--- config.mk ---
export PLATFORM = ihp-sg13g2
export DESIGN_NAME = datapath_sequencer
export DESIGN_NICKNAME = d
export VERILOG_FILES = /design/src/rtl/cpu_types_pkg.sv /design/src/rtl/data_path_muxs_pkg.sv /design/src/rtl/datapath_sequencer_instr_decoder.sv /design/src/rtl/datapath_sequencer.sv
export SDC_FILE = /design/constraint.sdc
export NUM_CORES = 1
export LEC_CHECK = 0
export ABC_AREA = 1
export BUFFER_PORTS_ARGS = -buffer_cell sg13g2_buf_2
export CAP_MARGIN = 10
export CORE_UTILIZATION = 39
export CTS_CLUSTER_SIZE = 6
export DETAILED_ROUTE_END_ITERATION = 12
export PLACE_DENSITY = 0.66
export SETUP_SLACK_MARGIN = 0.3
export SLEW_MARGIN = 15
export SYNTH_ARGS = -nofsm -noshare
export SYNTH_HDL_FRONTEND = slang
export SYNTH_HIERARCHICAL = 1
export SYNTH_SLANG_ARGS = --single-unit
--- constraint.sdc ---
create_clock -name CLK -period 2.2 [get_ports CLK]
set_clock_uncertainty 0.1 [all_clocks]
set_input_delay 0.66 -clock CLK [delete_from_list [all_inputs] [get_ports CLK]]
set_output_delay 0.66 -clock CLK [all_outputs]
set_load 0.01 [all_outputs]
--- src/rtl/cpu_types_pkg.sv ---
// MIPS instruction field encodings and ALU operation codes shared by the
// control path and the datapath.
package cpu_types_pkg;

    typedef enum logic [5:0] {
        RTYPE = 6'h00,
        J     = 6'h02,
        JAL   = 6'h03,
        BEQ   = 6'h04,
        BNE   = 6'h05,
        ADDI  = 6'h08,
        ADDIU = 6'h09,
        SLTI  = 6'h0A,
        SLTIU = 6'h0B,
        ANDI  = 6'h0C,
        ORI   = 6'h0D,
        XORI  = 6'h0E,
        LUI   = 6'h0F,
        LW    = 6'h23,
        SW    = 6'h2B,
        HALT  = 6'h3F
    } opcode_t;

    typedef enum logic [5:0] {
        SLL  = 6'h00,
        SRL  = 6'h02,
        JR   = 6'h08,
        ADD  = 6'h20,
        ADDU = 6'h21,
        SUB  = 6'h22,
        SUBU = 6'h23,
        AND  = 6'h24,
        OR   = 6'h25,
        XOR  = 6'h26,
        NOR  = 6'h27,
        SLT  = 6'h2A,
        SLTU = 6'h2B
    } funct_t;

    typedef enum logic [3:0] {
        ALU_SLL, ALU_SRL, ALU_ADD, ALU_SUB, ALU_AND,
        ALU_OR, ALU_XOR, ALU_NOR, ALU_SLT, ALU_SLTU
    } aluop_t;

endpackage

--- src/rtl/data_path_muxs_pkg.sv ---
// Datapath mux select encodings, plus the sequencer state and the
// instruction classes the decoder hands to the sequencer.
package data_path_muxs_pkg;

    typedef enum logic [1:0] {
        SEL_LOAD_NXT_INSTR, SEL_LOAD_BR_ADDR, SEL_LOAD_JMP_ADDR, SEL_LOAD_JR_ADDR
    } pc_mux_input_selection;

    typedef enum logic [1:0] {
        SEL_RESULT, SEL_DLOAD, SEL_NPC, SEL_IMM16_TO_UPPER_32
    } mem_to_reg_mux_selection;

    typedef enum logic {
        SEL_REG_DATA, SEL_IMM16
    } alu_source_mux_selection;

    typedef enum logic [1:0] {
        SEL_RD, SEL_RT, SEL_RETURN_REGISTER
    } reg_dest_mux_selection;

    typedef enum logic [2:0] {
        FETCH, DECODE, EXECUTE, MEMORY, WRITEBACK, HALTED
    } seq_state_t;

    typedef enum logic [3:0] {
        CLS_NOP, CLS_ALU_R, CLS_ALU_I, CLS_LW, CLS_SW,
        CLS_BEQ, CLS_BNE, CLS_JR, CLS_J, CLS_JAL, CLS_HALT
    } instr_class_t;

endpackage

--- src/rtl/datapath_sequencer_instr_decoder.sv ---
// Combinational IR decode: instruction class, ALU operation and the selects
// that depend only on the instruction, not on the sequencer state.
module instr_decoder
    import cpu_types_pkg::*;
    import data_path_muxs_pkg::*;
#(
    parameter logic [5:0] HALT_OPCODE = 6'h3F
) (
    input  logic [5:0]              i_opcode,
    input  logic [5:0]              i_funct,
    output instr_class_t            o_class,
    output aluop_t                  o_alu_op,
    output alu_source_mux_selection o_alu_src_sel,
    output reg_dest_mux_selection   o_wb_dest_sel,
    output mem_to_reg_mux_selection o_wb_mem_to_reg_sel
);

    always_comb begin
        o_class             = CLS_NOP;
        o_alu_op            = ALU_ADD;
        o_alu_src_sel       = SEL_REG_DATA;
        o_wb_dest_sel       = SEL_RD;
        o_wb_mem_to_reg_sel = SEL_RESULT;
        // The halt opcode is configurable, so it outranks the fixed encodings.
        if (i_opcode == HALT_OPCODE) begin
            o_class = CLS_HALT;
        end else begin
            case (i_opcode)
                RTYPE: begin
                    o_class = CLS_ALU_R;
                    case (i_funct)
                        SLL:       o_alu_op = ALU_SLL;
                        SRL:       o_alu_op = ALU_SRL;
                        ADD, ADDU: o_alu_op = ALU_ADD;
                        SUB, SUBU: o_alu_op = ALU_SUB;
                        AND:       o_alu_op = ALU_AND;
                        OR:        o_alu_op = ALU_OR;
                        XOR:       o_alu_op = ALU_XOR;
                        NOR:       o_alu_op = ALU_NOR;
                        SLT:       o_alu_op = ALU_SLT;
                        SLTU:      o_alu_op = ALU_SLTU;
                        JR:        o_class  = CLS_JR;
                        default:   o_class  = CLS_NOP;
                    endcase
                end
                ADDI, ADDIU, SLTI, SLTIU, ANDI, ORI, XORI, LUI: begin
                    o_class       = CLS_ALU_I;
                    o_alu_src_sel = SEL_IMM16;
                    o_wb_dest_sel = SEL_RT;
                    case (i_opcode)
                        SLTI:    o_alu_op = ALU_SLT;
                        SLTIU:   o_alu_op = ALU_SLTU;
                        ANDI:    o_alu_op = ALU_AND;
                        ORI:     o_alu_op = ALU_OR;
                        XORI:    o_alu_op = ALU_XOR;
                        LUI:     o_wb_mem_to_reg_sel = SEL_IMM16_TO_UPPER_32;
                        default: o_alu_op = ALU_ADD;
                    endcase
                end
                LW: begin
                    o_class       = CLS_LW;
                    o_alu_src_sel = SEL_IMM16;
                end
                SW: begin
                    o_class       = CLS_SW;
                    o_alu_src_sel = SEL_IMM16;
                end
                BEQ: begin
                    o_class  = CLS_BEQ;
                    o_alu_op = ALU_SUB;
                end
                BNE: begin
                    o_class  = CLS_BNE;
                    o_alu_op = ALU_SUB;
                end
                J:       o_class = CLS_J;
                JAL:     o_class = CLS_JAL;
                default: o_class = CLS_NOP;
            endcase
        end
    end

endmodule

--- src/rtl/datapath_sequencer.sv ---
// Multicycle MIPS control FSM: owns the instruction register and sequences
// fetch, decode, execute, memory and writeback for the datapath.
module datapath_sequencer
    import cpu_types_pkg::*;
    import data_path_muxs_pkg::*;
#(
    parameter logic [5:0] HALT_OPCODE = 6'h3F
) (
    input  logic                    CLK,
    input  logic                    nRST,
    input  logic [31:0]             imemload,
    input  logic                    ihit,
    input  logic                    dhit,
    input  logic                    zero,
    output logic [31:0]             instr,
    output pc_mux_input_selection   pc_sel,
    output mem_to_reg_mux_selection mem_to_reg_sel,
    output alu_source_mux_selection alu_src_sel,
    output reg_dest_mux_selection   reg_dest_sel,
    output aluop_t                  alu_op,
    output logic                    pc_en,
    output logic                    reg_wen,
    output logic                    imemREN,
    output logic                    dmemREN,
    output logic                    dmemWEN,
    output logic                    halt
);

    seq_state_t              r_state;
    seq_state_t              w_state_next;
    logic [31:0]             r_instr;
    logic                    w_instr_latch;
    instr_class_t            w_class;
    aluop_t                  w_alu_op;
    alu_source_mux_selection w_alu_src_sel;
    reg_dest_mux_selection   w_wb_dest_sel;
    mem_to_reg_mux_selection w_wb_mem_to_reg_sel;

    instr_decoder #(
        .HALT_OPCODE (HALT_OPCODE)
    ) u_decoder (
        .i_opcode            (r_instr[31:26]),
        .i_funct             (r_instr[5:0]),
        .o_class             (w_class),
        .o_alu_op            (w_alu_op),
        .o_alu_src_sel       (w_alu_src_sel),
        .o_wb_dest_sel       (w_wb_dest_sel),
        .o_wb_mem_to_reg_sel (w_wb_mem_to_reg_sel)
    );

    assign instr = r_instr;

    always_ff @(posedge CLK or negedge nRST) begin
        if (!nRST) begin
            r_state <= FETCH;
            r_instr <= '0;
        end else begin
            r_state <= w_state_next;
            if (w_instr_latch) begin
                r_instr <= imemload;
            end
        end
    end

    always_comb begin
        w_state_next   = r_state;
        w_instr_latch  = 1'b0;
        pc_sel         = SEL_LOAD_NXT_INSTR;
        mem_to_reg_sel = SEL_RESULT;
        alu_src_sel    = SEL_REG_DATA;
        reg_dest_sel   = SEL_RD;
        alu_op         = ALU_ADD;
        pc_en          = 1'b0;
        reg_wen        = 1'b0;
        imemREN        = 1'b0;
        dmemREN        = 1'b0;
        dmemWEN        = 1'b0;
        halt           = 1'b0;
        case (r_state)
            FETCH: begin
                imemREN = 1'b1;
                if (ihit) begin
                    w_instr_latch = 1'b1;
                    w_state_next  = DECODE;
                end
            end
            DECODE: begin
                case (w_class)
                    CLS_HALT: w_state_next = HALTED;
                    CLS_J: begin
                        pc_sel       = SEL_LOAD_JMP_ADDR;
                        pc_en        = 1'b1;
                        w_state_next = FETCH;
                    end
                    CLS_JAL: begin
                        pc_sel         = SEL_LOAD_JMP_ADDR;
                        pc_en          = 1'b1;
                        reg_wen        = 1'b1;
                        reg_dest_sel   = SEL_RETURN_REGISTER;
                        mem_to_reg_sel = SEL_NPC;
                        w_state_next   = FETCH;
                    end
                    default: w_state_next = EXECUTE;
                endcase
            end
            EXECUTE: begin
                alu_src_sel = w_alu_src_sel;
                alu_op      = w_alu_op;
                case (w_class)
                    CLS_BEQ, CLS_BNE: begin
                        // Taken when the zero flag matches the branch sense.
                        if ((w_class == CLS_BEQ) == zero) begin
                            pc_sel = SEL_LOAD_BR_ADDR;
                        end
                        pc_en        = 1'b1;
                        w_state_next = FETCH;
                    end
                    CLS_JR: begin
                        pc_sel       = SEL_LOAD_JR_ADDR;
                        pc_en        = 1'b1;
                        w_state_next = FETCH;
                    end
                    CLS_LW, CLS_SW: w_state_next = MEMORY;
                    default:        w_state_next = WRITEBACK;
                endcase
            end
            MEMORY: begin
                dmemREN = (w_class == CLS_LW);
                dmemWEN = (w_class == CLS_SW);
                if (dhit) begin
                    pc_en        = 1'b1;
                    w_state_next = FETCH;
                    if (w_class == CLS_LW) begin
                        reg_wen        = 1'b1;
                        mem_to_reg_sel = SEL_DLOAD;
                        reg_dest_sel   = SEL_RT;
                    end
                end
            end
            WRITEBACK: begin
                pc_en        = 1'b1;
                w_state_next = FETCH;
                // Unknown encodings retire here as a NOP without a register write.
                if (w_class == CLS_ALU_R || w_class == CLS_ALU_I) begin
                    reg_wen        = 1'b1;
                    reg_dest_sel   = w_wb_dest_sel;
                    mem_to_reg_sel = w_wb_mem_to_reg_sel;
                end
            end
            HALTED:  halt = 1'b1;
            default: w_state_next = FETCH;
        endcase
    end

endmodule

==> reports/metrics.csv, run 1 <==
metric,value,unit
drc_errors,0,
num_vias,2115,
ys_ff_latch,35,
via_per_inst,5.146,
dr.pass1.iters,4,
cts_tree,built,
relSlewSlack,84.62,%
fillers,488,
grt_pass1_vias,2204,
finalCriticalPeriod,2.312,ns
synth_common_cells,"35 x dfrbpq_1, 32 x nand2_1, 31 x inv_1",
dieWidth,131.9,um
initial_core_util,40.18,%
holdWs,0.2170,ns
power,0.003255,W
grt_setup_unrepaired,true,
synthDistinctLibCells,23,
cts.sinks,35,
netlist_area,3663,um2
slowest_stage,dfrbpq_2,
antenna_left,0,
insertion_delay,0.22,ns
htree_levels,3,
dp_cells,328,
cp.required,2.20,ns
wirelength,9022,um
hold_violations,0,
leakagePower,271.6,nW
dieArea,17400,um2
place_hpwl,6405,um
layout_setup_ws,-0.1121,ns
routedWlPerCell,21.95,um
fin_crit_sh,105.1,%
startpoint_type,flop,
ir_worst_vdd,6.822,mV
antenna_cells,0,
ys_top_cells_by_area,"dfrbpq_1 47%, mux2_1 15%, nand2_1 6.3%",
syn_to_final_growth,46.95,%
drv_slew,0,
synth_top_area_share,46.81,%
clkTransAtPathRegs,0.04,ns
clock-root-buffer,buf_4,
synth_compound_area_share,5.399,%
setup_viol,8,
critPathMaxFanout,4,
criticalPathCategory,flop to flop,
muxShareOfSynthArea,15.95,%
failed_checks,negative setup slack,
layout.cells.non_filler,411,
hold_path_class,flop to flop,
drt-initial-drc-count,115,
cts-hold-fix-buffers,0,
grt_overflow_total,0,
core_area,9117,um2
synthSimpleGateAreaFrac,24.52,%
fin_nets,445,
synthXorXnorAreaFrac,0,%
ys_warn_count,4,
drv_fanout,0,
pin_count,86,
synth_largest_area_cell,dfrbpq_1,
die_y,131.9,um
crit_arrival,2.32,ns
ys_seq_area_share,46.81,%
portBuffers,85,
drive_gt1_share,44.77,%
p_per_area,604.6,nW/um2
cpPeakStageDelay,0.21,ns
max_slew.worst_pin.slew,0.3856,ns
syn_inst,232,
synth_nets,269,
worstSetupEndpointType,flop,
cp.buffers_inverters,17,
cpMostUsedCell,buf_1,
status,"finished, violations left",
rows,25,
clock_path_buffers,2,
drv_cap,0,
avgSynthCellArea,15.79,um2
gp_congestion,0.5832,
grt_use_total,6.886,%
yosys_most_used_dff,dfrbpq_1,
antenna_found_initial,0,
synth_comb_area_leader,simple AND/OR/NAND/NOR gates,
synth.most_common_cell,dfrbpq_1,
cts_made_buffers,9,
grt_max_degree,9,
grt_first_pass_wirelength,13300,um
clock.fmax,432.5,MHz
cp_top_family,buffers and inverters,
taps,0,
## layout by cell type (no fill, tap or decap), types with 2 or more instances in the layout
master,netlist,routed
a21o_1,3,3
a21oi_1,5,3
a21oi_2,1,3
buf_1,2,68
buf_2,0,99
buf_4,0,10
buf_8,3,2
dfrbpq_1,35,24
dfrbpq_2,0,11
inv_1,31,29
inv_2,1,8
mux2_1,30,30
mux2_2,2,2
nand2_1,32,21
nand2_2,5,16
nand2b_1,5,4
nand3_1,14,14
nand3b_1,2,2
nor2_1,28,11
nor2_2,5,22
nor2b_2,1,5
nor3_1,9,5
nor3_2,1,5
o21ai_1,11,11
## metal layers
| layer | GRT usage [%] | routed length [um] | vias up |
|---|---|---|---|
| Metal1 | - | - | 1132 |
| Metal2 | 15.99 | 4485 | 917 |
| Metal3 | 11.71 | 4138 | 66 |
| Metal4 | 0.3795 | 398 | 0 |
| Metal5 | 0 | 0 | - |
## final cells by class
type	instances	area [um2]	area share [%]
clock buffer	9	130.6	2.427
inverter	32	188.7	3.505
timing repair buffer	170	1453	27.00
multi-input combinational	159	1842	34.21
sequential	35	1735	32.22
clock inverter	5	27.22	0.5056
tie	1	7.258	0.1348
## per-stage QoR
| step | setup TNS [ns] | util, % | cell area [um2] | setup WS, ns |
|---|---|---|---|---|
| final | -0.3346 | 59.04 | 5383 | -0.1121 |
| after global routing | -1.749 | 59.04 | 5383 | -0.2262 |
| after CTS | 0 | 56.56 | 5157 | 0.04934 |
| after detailed placement | 0 | 48.98 | 4465 | 0.07817 |
| after global placement | 0 | 48.98 | 4465 | 0.1225 |
| after floorplan | 0 | - | 3663 | 0.3022 |
## flip-flops by register name, summed over array words and instances, names as in the netlist
signal	flops
instr	32
r_state	3
## report_power, final
part | internal (W) | total, W | switching (W)
Sequential | 0.00131 | 0.00146 | 0.000145
Clock | 0.000156 | 0.000300 | 0.000143
Combinational | 0.000764 | 0.00150 | 0.000731
Total | 0.00223 | 0.00325 | 0.00102
## logic make-up after synthesis
| kind of cell | Yosys count |
|---|---|
| and+or+nand+nor | 107 |
| buffers and inverters | 37 |
| DFF | 35 |
| AOI/OAI and AO/OA | 20 |
| muxes | 32 |
| other | 1 |
## worst paths after layout
path,start,endpoint,slack [ns],cells past startpoint
min in group asynchronous,nRST,instr[28],0.58,1
worst min-delay path,instr[11],instr[11],0.22,1
worst min register to register,instr[11],instr[11],0.22,1
worst max register to register,instr[27],r_state[0],-0.11,27
max in group asynchronous,nRST,r_state[0],1.04,3
worst max-delay path,instr[27],r_state[0],-0.11,27
## repair_timing
item                       4_1_cts  5_1_grt
setup buffers                   53       16
setup endpoints to repair       15       18
gates resized for setup         44       31
pin swaps                       21       15
No activity file was read; power rests on OpenSTA's default activity.
==> run 2: changes to the inputs <==
--- a/config.mk
+++ b/config.mk
@@ -11,9 +11,9 @@
 export CORE_UTILIZATION = 39
 export CTS_CLUSTER_SIZE = 6
 export DETAILED_ROUTE_END_ITERATION = 12
-export PLACE_DENSITY = 0.66
+export PLACE_DENSITY = 0.69
 export SETUP_SLACK_MARGIN = 0.3
-export SLEW_MARGIN = 15
+export SLEW_MARGIN = 40
 export SYNTH_ARGS = -nofsm -noshare
 export SYNTH_HDL_FRONTEND = slang
 export SYNTH_HIERARCHICAL = 1
==> run 2 against run 1 <==
The flow still finishes with violations (negative setup slack). Wire length is 17% higher. Critical path depth decreased by 8. Non-clock buffer count up 50. Critical path type is now flop to output pin.
==> reports/metrics.csv, run 2 (synthesized netlist as in run 1, its figures left out) <==
metric,value,unit
status,"finished, violations left",
failed_checks,negative setup slack,
clock.fmax,415.1,MHz
place_hpwl,6295,um
wl_metal3,4414,um
fin_crit_sh,109.5,%
core_area,9117,um2
cp_top_family,buffers and inverters,
finalCriticalPeriod,2.409,ns
pin_count,86,
antenna_left,0,
taps,0,
wirelength,10530,um
cts-hold-fix-buffers,0,
cts_tree,built,
fin_nets,495,
cpPeakStageDelay,0.21,ns
gp_congestion,0.5724,
clock-root-buffer,buf_4,
reg2reg_depth,25,
drive_gt1_share,45.12,%
grt_use_total,7.405,%
routedWlPerCell,22.85,um
rr_endpoint,r_state[1],
holdCritStartpoint,instr[19],
grt_first_pass_wirelength,14240,um
syn_to_final_growth,58.54,%
cts_made_buffers,9,
htree_levels,3,
cp.buffers_inverters,12,
insertion_delay,0.22,ns
cts.sinks,35,
drv_cap,0,
hold_violations,0,
wl_metal2,4921,um
dieArea,17400,um2
r2r-start,instr[4],
crit_arrival,1.65,ns
leakagePower,254.5,nW
relSlewSlack,83.39,%
holdWs,0.2171,ns
dp_cells,325,
clkTransAtPathRegs,0.04,ns
critPathMaxFanout,4,
power,0.003502,W
dr.pass1.iters,4,
slowest_stage,dfrbpq_2,
crit_end,alu_op[1],
fillers,443,
num_vias,2397,
initial_core_util,40.18,%
worstSetupEndpointType,output pin,
p_per_area,602.9,nW/um2
die_y,131.9,um
portBuffers,85,
cp_cell_sequence,"inv_2, nor2_2, nor2_2, nor2_2, nor2_2, buf_1, buf_1, buf_1, buf_1, buf_1, buf_1, buf_1, buf_1, buf_1, buf_1, nand2_2, a21oi_2, nand2b_1, buf_2",
grt_max_degree,9,
grt_setup_unrepaired,true,
grt_pass1_vias,2299,
via_per_inst,5.200,
layout.cells.non_filler,461,
setup_viol,13,
r2r_setup_slack,-0.14,ns
criticalPathCategory,flop to output pin,
ir_worst_vdd,7.714,mV
hold_path_class,flop to flop,
layout_setup_ws,-0.2089,ns
drt-initial-drc-count,148,
antenna_cells,0,
layout_commonest_cell,buf_2,
drv_fanout,0,
top_layer,Metal5,
cpMostUsedCell,buf_1,
clock_path_buffers,2,
drc_errors,0,
grt_overflow_total,0,
dieWidth,131.9,um
cp_num_cells,19,
max_slew.worst_pin.slew,0.4164,ns
crit_start,instr[5],
largest_reg_flops,32,
fin_util,63.70,%
cp.required,1.44,ns
route.metal4.wl,1194,um
startpoint_type,flop,
drv_slew,0,
antenna_found_initial,0,
rows,25,
mostFrequentLayoutCells,"115 x buf_2, 102 x buf_1, 30 x mux2_1",
==> run 2: cell count changes in the layout (fill, tap and decap cells not counted), sizes merged <==
cell and delta:
buf +50
==> run 2: worst min path at each step <==
stage	slack, ns	cells past startpoint	to
CTS	0.22	1	instr[19]
floorplan	0.23	1	instr[10]
finish	0.22	1	instr[19]
global route	0.23	1	instr[12]
detailed placement	0.21	1	instr[25]
global placement	0.21	1	instr[14]
==> run 2: where the power goes <==
group	switching (W)	internal (W)	total, W
combinational	0.000825	0.000908	0.00173
clock	0.000138	0.000156	0.000295
sequential	0.000157	0.00132	0.00147
==> run 2: worst register-to-register path: cells and delay by family, from the launching register on <==
| kind | cells | stage delay [ns] |
|---|---|---|
| AO/OA/AOI/OAI | 1 | 0.11 |
| AND/OR/NAND/NOR | 7 | 0.51 |
| buffers and inverters | 17 | 1.28 |
| flip-flops | 1 | 0.22 |
==> run 2: repair_timing <==
item,4_1_cts,5_1_grt
pin swaps,24,33
endpoints found under the hold margin,0,0
setup buffers,77,45
endpoints found under the setup margin,14,18
resized for setup,50,47
==> run 2: through the flow <==
step	instance area (um2)	setup WS [ns]	TNS, ns
3_3_place_gp	4443	0.1055	0
2_1_floorplan	3663	0.3022	0
5_1_grt	5808	-0.3533	-3.316
3_5_place_dp	4443	0.06827	0
6_report	5808	-0.2089	-1.584
4_1_cts	5333	0.02890	0
==> run 2: layout make-up <==
cell class	instances	area, um2	share of cell area [%]
tie	1	7.258	0.1250
timing repair buffer	220	1845	31.77
sequential	35	1736	29.90
clock inverter	5	27.22	0.4686
clock buffer	9	130.6	2.249
inverter	32	196.0	3.374
multi-input combinational	159	1865	32.11
==> run 2: routing by layer <==
metal   vias to the layer above  track usage, %
Metal1                     1231               -
Metal2                     1037           18.41
Metal3                      127           11.40
Metal4                        2          0.7861
Metal5                        -               0
==> run 3: changes to the inputs <==
--- a/config.mk
+++ b/config.mk
@@ -6,12 +6,12 @@
 export NUM_CORES = 1
 export LEC_CHECK = 0
 export ABC_AREA = 1
-export BUFFER_PORTS_ARGS = -buffer_cell sg13g2_buf_2
 export CAP_MARGIN = 10
 export CORE_UTILIZATION = 39
 export CTS_CLUSTER_SIZE = 6
 export DETAILED_ROUTE_END_ITERATION = 12
-export PLACE_DENSITY = 0.69
+export DONT_BUFFER_PORTS = 1
+export PLACE_DENSITY = 0.59
 export SETUP_SLACK_MARGIN = 0.3
 export SLEW_MARGIN = 40
 export SYNTH_ARGS = -nofsm -noshare
==> run 3 against run 2 <==
The flow still finishes with violations (negative setup slack). Wire length down 23%. Die area did not move. Worst setup slack improved by 0.12 ns. Final area decreased by 24%. Via count fell by 30%. Maximum frequency increased by 5.4%. Sequential cell count unchanged. Highest routed layer is now Metal4.
==> reports/metrics.csv, run 3 (synthesized netlist as in run 1, its figures left out) <==
metric,value,unit
status,"finished, violations left",
failed_checks,negative setup slack,
clock_path_buffers,2,
setup_viol,6,
wl_metal3,3569,um
cts_tree,built,
largest_reg_flops,32,
layout.cells.non_filler,294,
insertion_delay,0.22,ns
gp_congestion,0.5477,
place_area,3658,um2
hold_path_class,flop to flop,
taps,0,
p_sw,0.0009351,W
holdCritStartpoint,instr[18],
fin_crit_sh,103.8,%
dieArea,17400,um2
fin_nets,328,
ir_worst_vdd,4.314,mV
routedWlPerCell,27.74,um
cp_cell_sequence,"nor2_2, nand2_2, nor2_2, nor2_2, buf_1, buf_1, buf_2, buf_1, buf_1, buf_1, buf_1, buf_1, nand2_1, a21oi_1, nand2b_2",
max_slew.worst_pin.slew,0.3598,ns
antenna_left,0,
drive_gt1_share,35.03,%
htree_levels,3,
dp_cells,238,
mostFrequentLayoutCells,"37 x buf_1, 30 x mux2_1, 25 x inv_1, 25 x dfrbpq_1, 22 x nor2_2",
rows,25,
layout_commonest_cell,buf_1,
drv_slew,0,
cp.required,1.44,ns
layout_setup_ws,-0.08441,ns
portBuffers,0,
hold_violations,0,
p_comb_share,36.4,%
route.metal4.wl,337,um
clock_power_share,10.2,%
worstSetupEndpointType,output pin,
die_y,131.9,um
drt-initial-drc-count,82,
clock.fmax,437.8,MHz
via_per_inst,5.724,
grt_pass1_vias,1703,
cpMostUsedCell,buf_1,
min_path_cells,1,
dr.pass1.iters,4,
grt_overflow_total,0,
cts.sinks,35,
dieWidth,131.9,um
grt_setup_unrepaired,true,
reg2reg_depth,16,
cts_made_buffers,9,
fin_setup_tns,-0.2204,ns
place_hpwl,5822,um
p_seq_share,53.4,%
initial_core_util,40.18,%
fin_util,48.50,%
cts-hold-fix-buffers,0,
criticalPathCategory,flop to output pin,
p_per_area,669.7,nW/um2
clock-root-buffer,buf_4,
slowest_stage,dfrbpq_2,
drv_fanout,0,
critPathMaxFanout,5,
final_cell_area,4422,um2
finalCriticalPeriod,2.284,ns
rr_endpoint,r_state[0],
dp_slack,0.08056,ns
wl_metal2,4249,um
r2r_setup_slack,0.61,ns
grt_max_degree,36,
wirelength,8157,um
crit_start,instr[2],
startpoint_type,flop,
intPower,0.002026,W
drv_cap,0,
core_area,9117,um2
cpPeakStageDelay,0.23,ns
num_vias,1683,
crit_arrival,1.52,ns
drc_errors,0,
clkTransAtPathRegs,0.04,ns
holdPathEnd,instr[18],
fillers,563,
grt_first_pass_wirelength,12070,um
leakagePower,313.2,nW
syn_to_final_growth,20.70,%
antenna_found_initial,0,
grt_use_total,6.454,%
pin_count,86,
relSlewSlack,85.65,%
r2r-start,instr[30],
antenna_cells,0,
sw_frac_of_total,31.58,%
[run 3: cell count changes in the layout (fill, tap and decap cells not counted), moves of 2 or more]
cell / delta
dfrbpq_2: -2
nor2b_1: -2
a21oi_2: -2
inv_1: -2
buf_1: -65
nor2_2: -3
nor2_1: +3
nor2b_2: +2
nand2_1: +2
buf_2: -104
inv_2: +2
nand2_2: -2
a21oi_1: +2
dfrbpq_1: +2
[run 3: worst max-delay path, delay by kind of cell, from the launching register on]
kind	cells	cell delay, ns
flops	1	0.23
compound gates	1	0.06
buf+inv	8	0.53
simple gates	6	0.49
[run 3: worst max path at each step]
| stage | endpoint | slack [ns] | cells after the start |
|---|---|---|---|
| 2_1_floorplan | mem_to_reg_sel[0] | 0.30 | 10 |
| 3_3_place_gp | reg_dest_sel[0] | 0.13 | 12 |
| 3_5_place_dp | reg_dest_sel[0] | 0.08 | 14 |
| 4_1_cts | reg_dest_sel[0] | -0.04 | 13 |
| 5_1_grt | alu_op[1] | -0.21 | 15 |
| 6_report | alu_op[1] | -0.08 | 15 |
[run 3: per-layer routing]
layer | GRT usage (%) | vias to the layer above | part of all wire (%)
Metal4 | 0 | 0 | 4.1
Metal3 | 10.33 | 50 | 44
Metal5 | 0 | - | 0
Metal2 | 16.21 | 732 | 52
Metal1 | - | 901 | -
[run 3: final cells by class]
type                            count  area [um2]  area share [%]
Clock buffer                        9       130.6           2.954
Clock inverter                      5       27.22          0.6155
Inverter                           32       199.6           4.514
Multi-Input combinational cell    159        1856           41.98
Sequential cell                    35        1733           39.19
Tie cell                            1       7.258          0.1641
Timing Repair Buffer               53       468.1           10.59
[run 3: per-stage QoR]
step / power, W / hold slack (ns)
after detailed placement: 0.002364 / 0.2499
after global placement: 0.002357 / 0.2489
final: 0.002961 / 0.2518
after CTS: 0.002863 / 0.2571
after global routing: 0.003156 / 0.2694
after floorplan: 0.002167 / 0.2250
[run 3: what timing repair did]
item / 4_1_cts / 5_1_grt
pin swaps: 18 / 18
endpoints found under the setup margin: 14 / 15
gates resized for setup: 53 / 27
setup buffers: 35 / 7
[run 3: power by group through the flow]
stage	combinational, W	clock [W]	sequential [W]
floorplan	0.000664	0	0.00150
global placement	0.000785	0	0.00157
detailed placement	0.000794	0	0.00157
CTS	0.000954	0.000312	0.00160
global route	0.00118	0.000341	0.00164
finish	0.00108	0.000302	0.00158
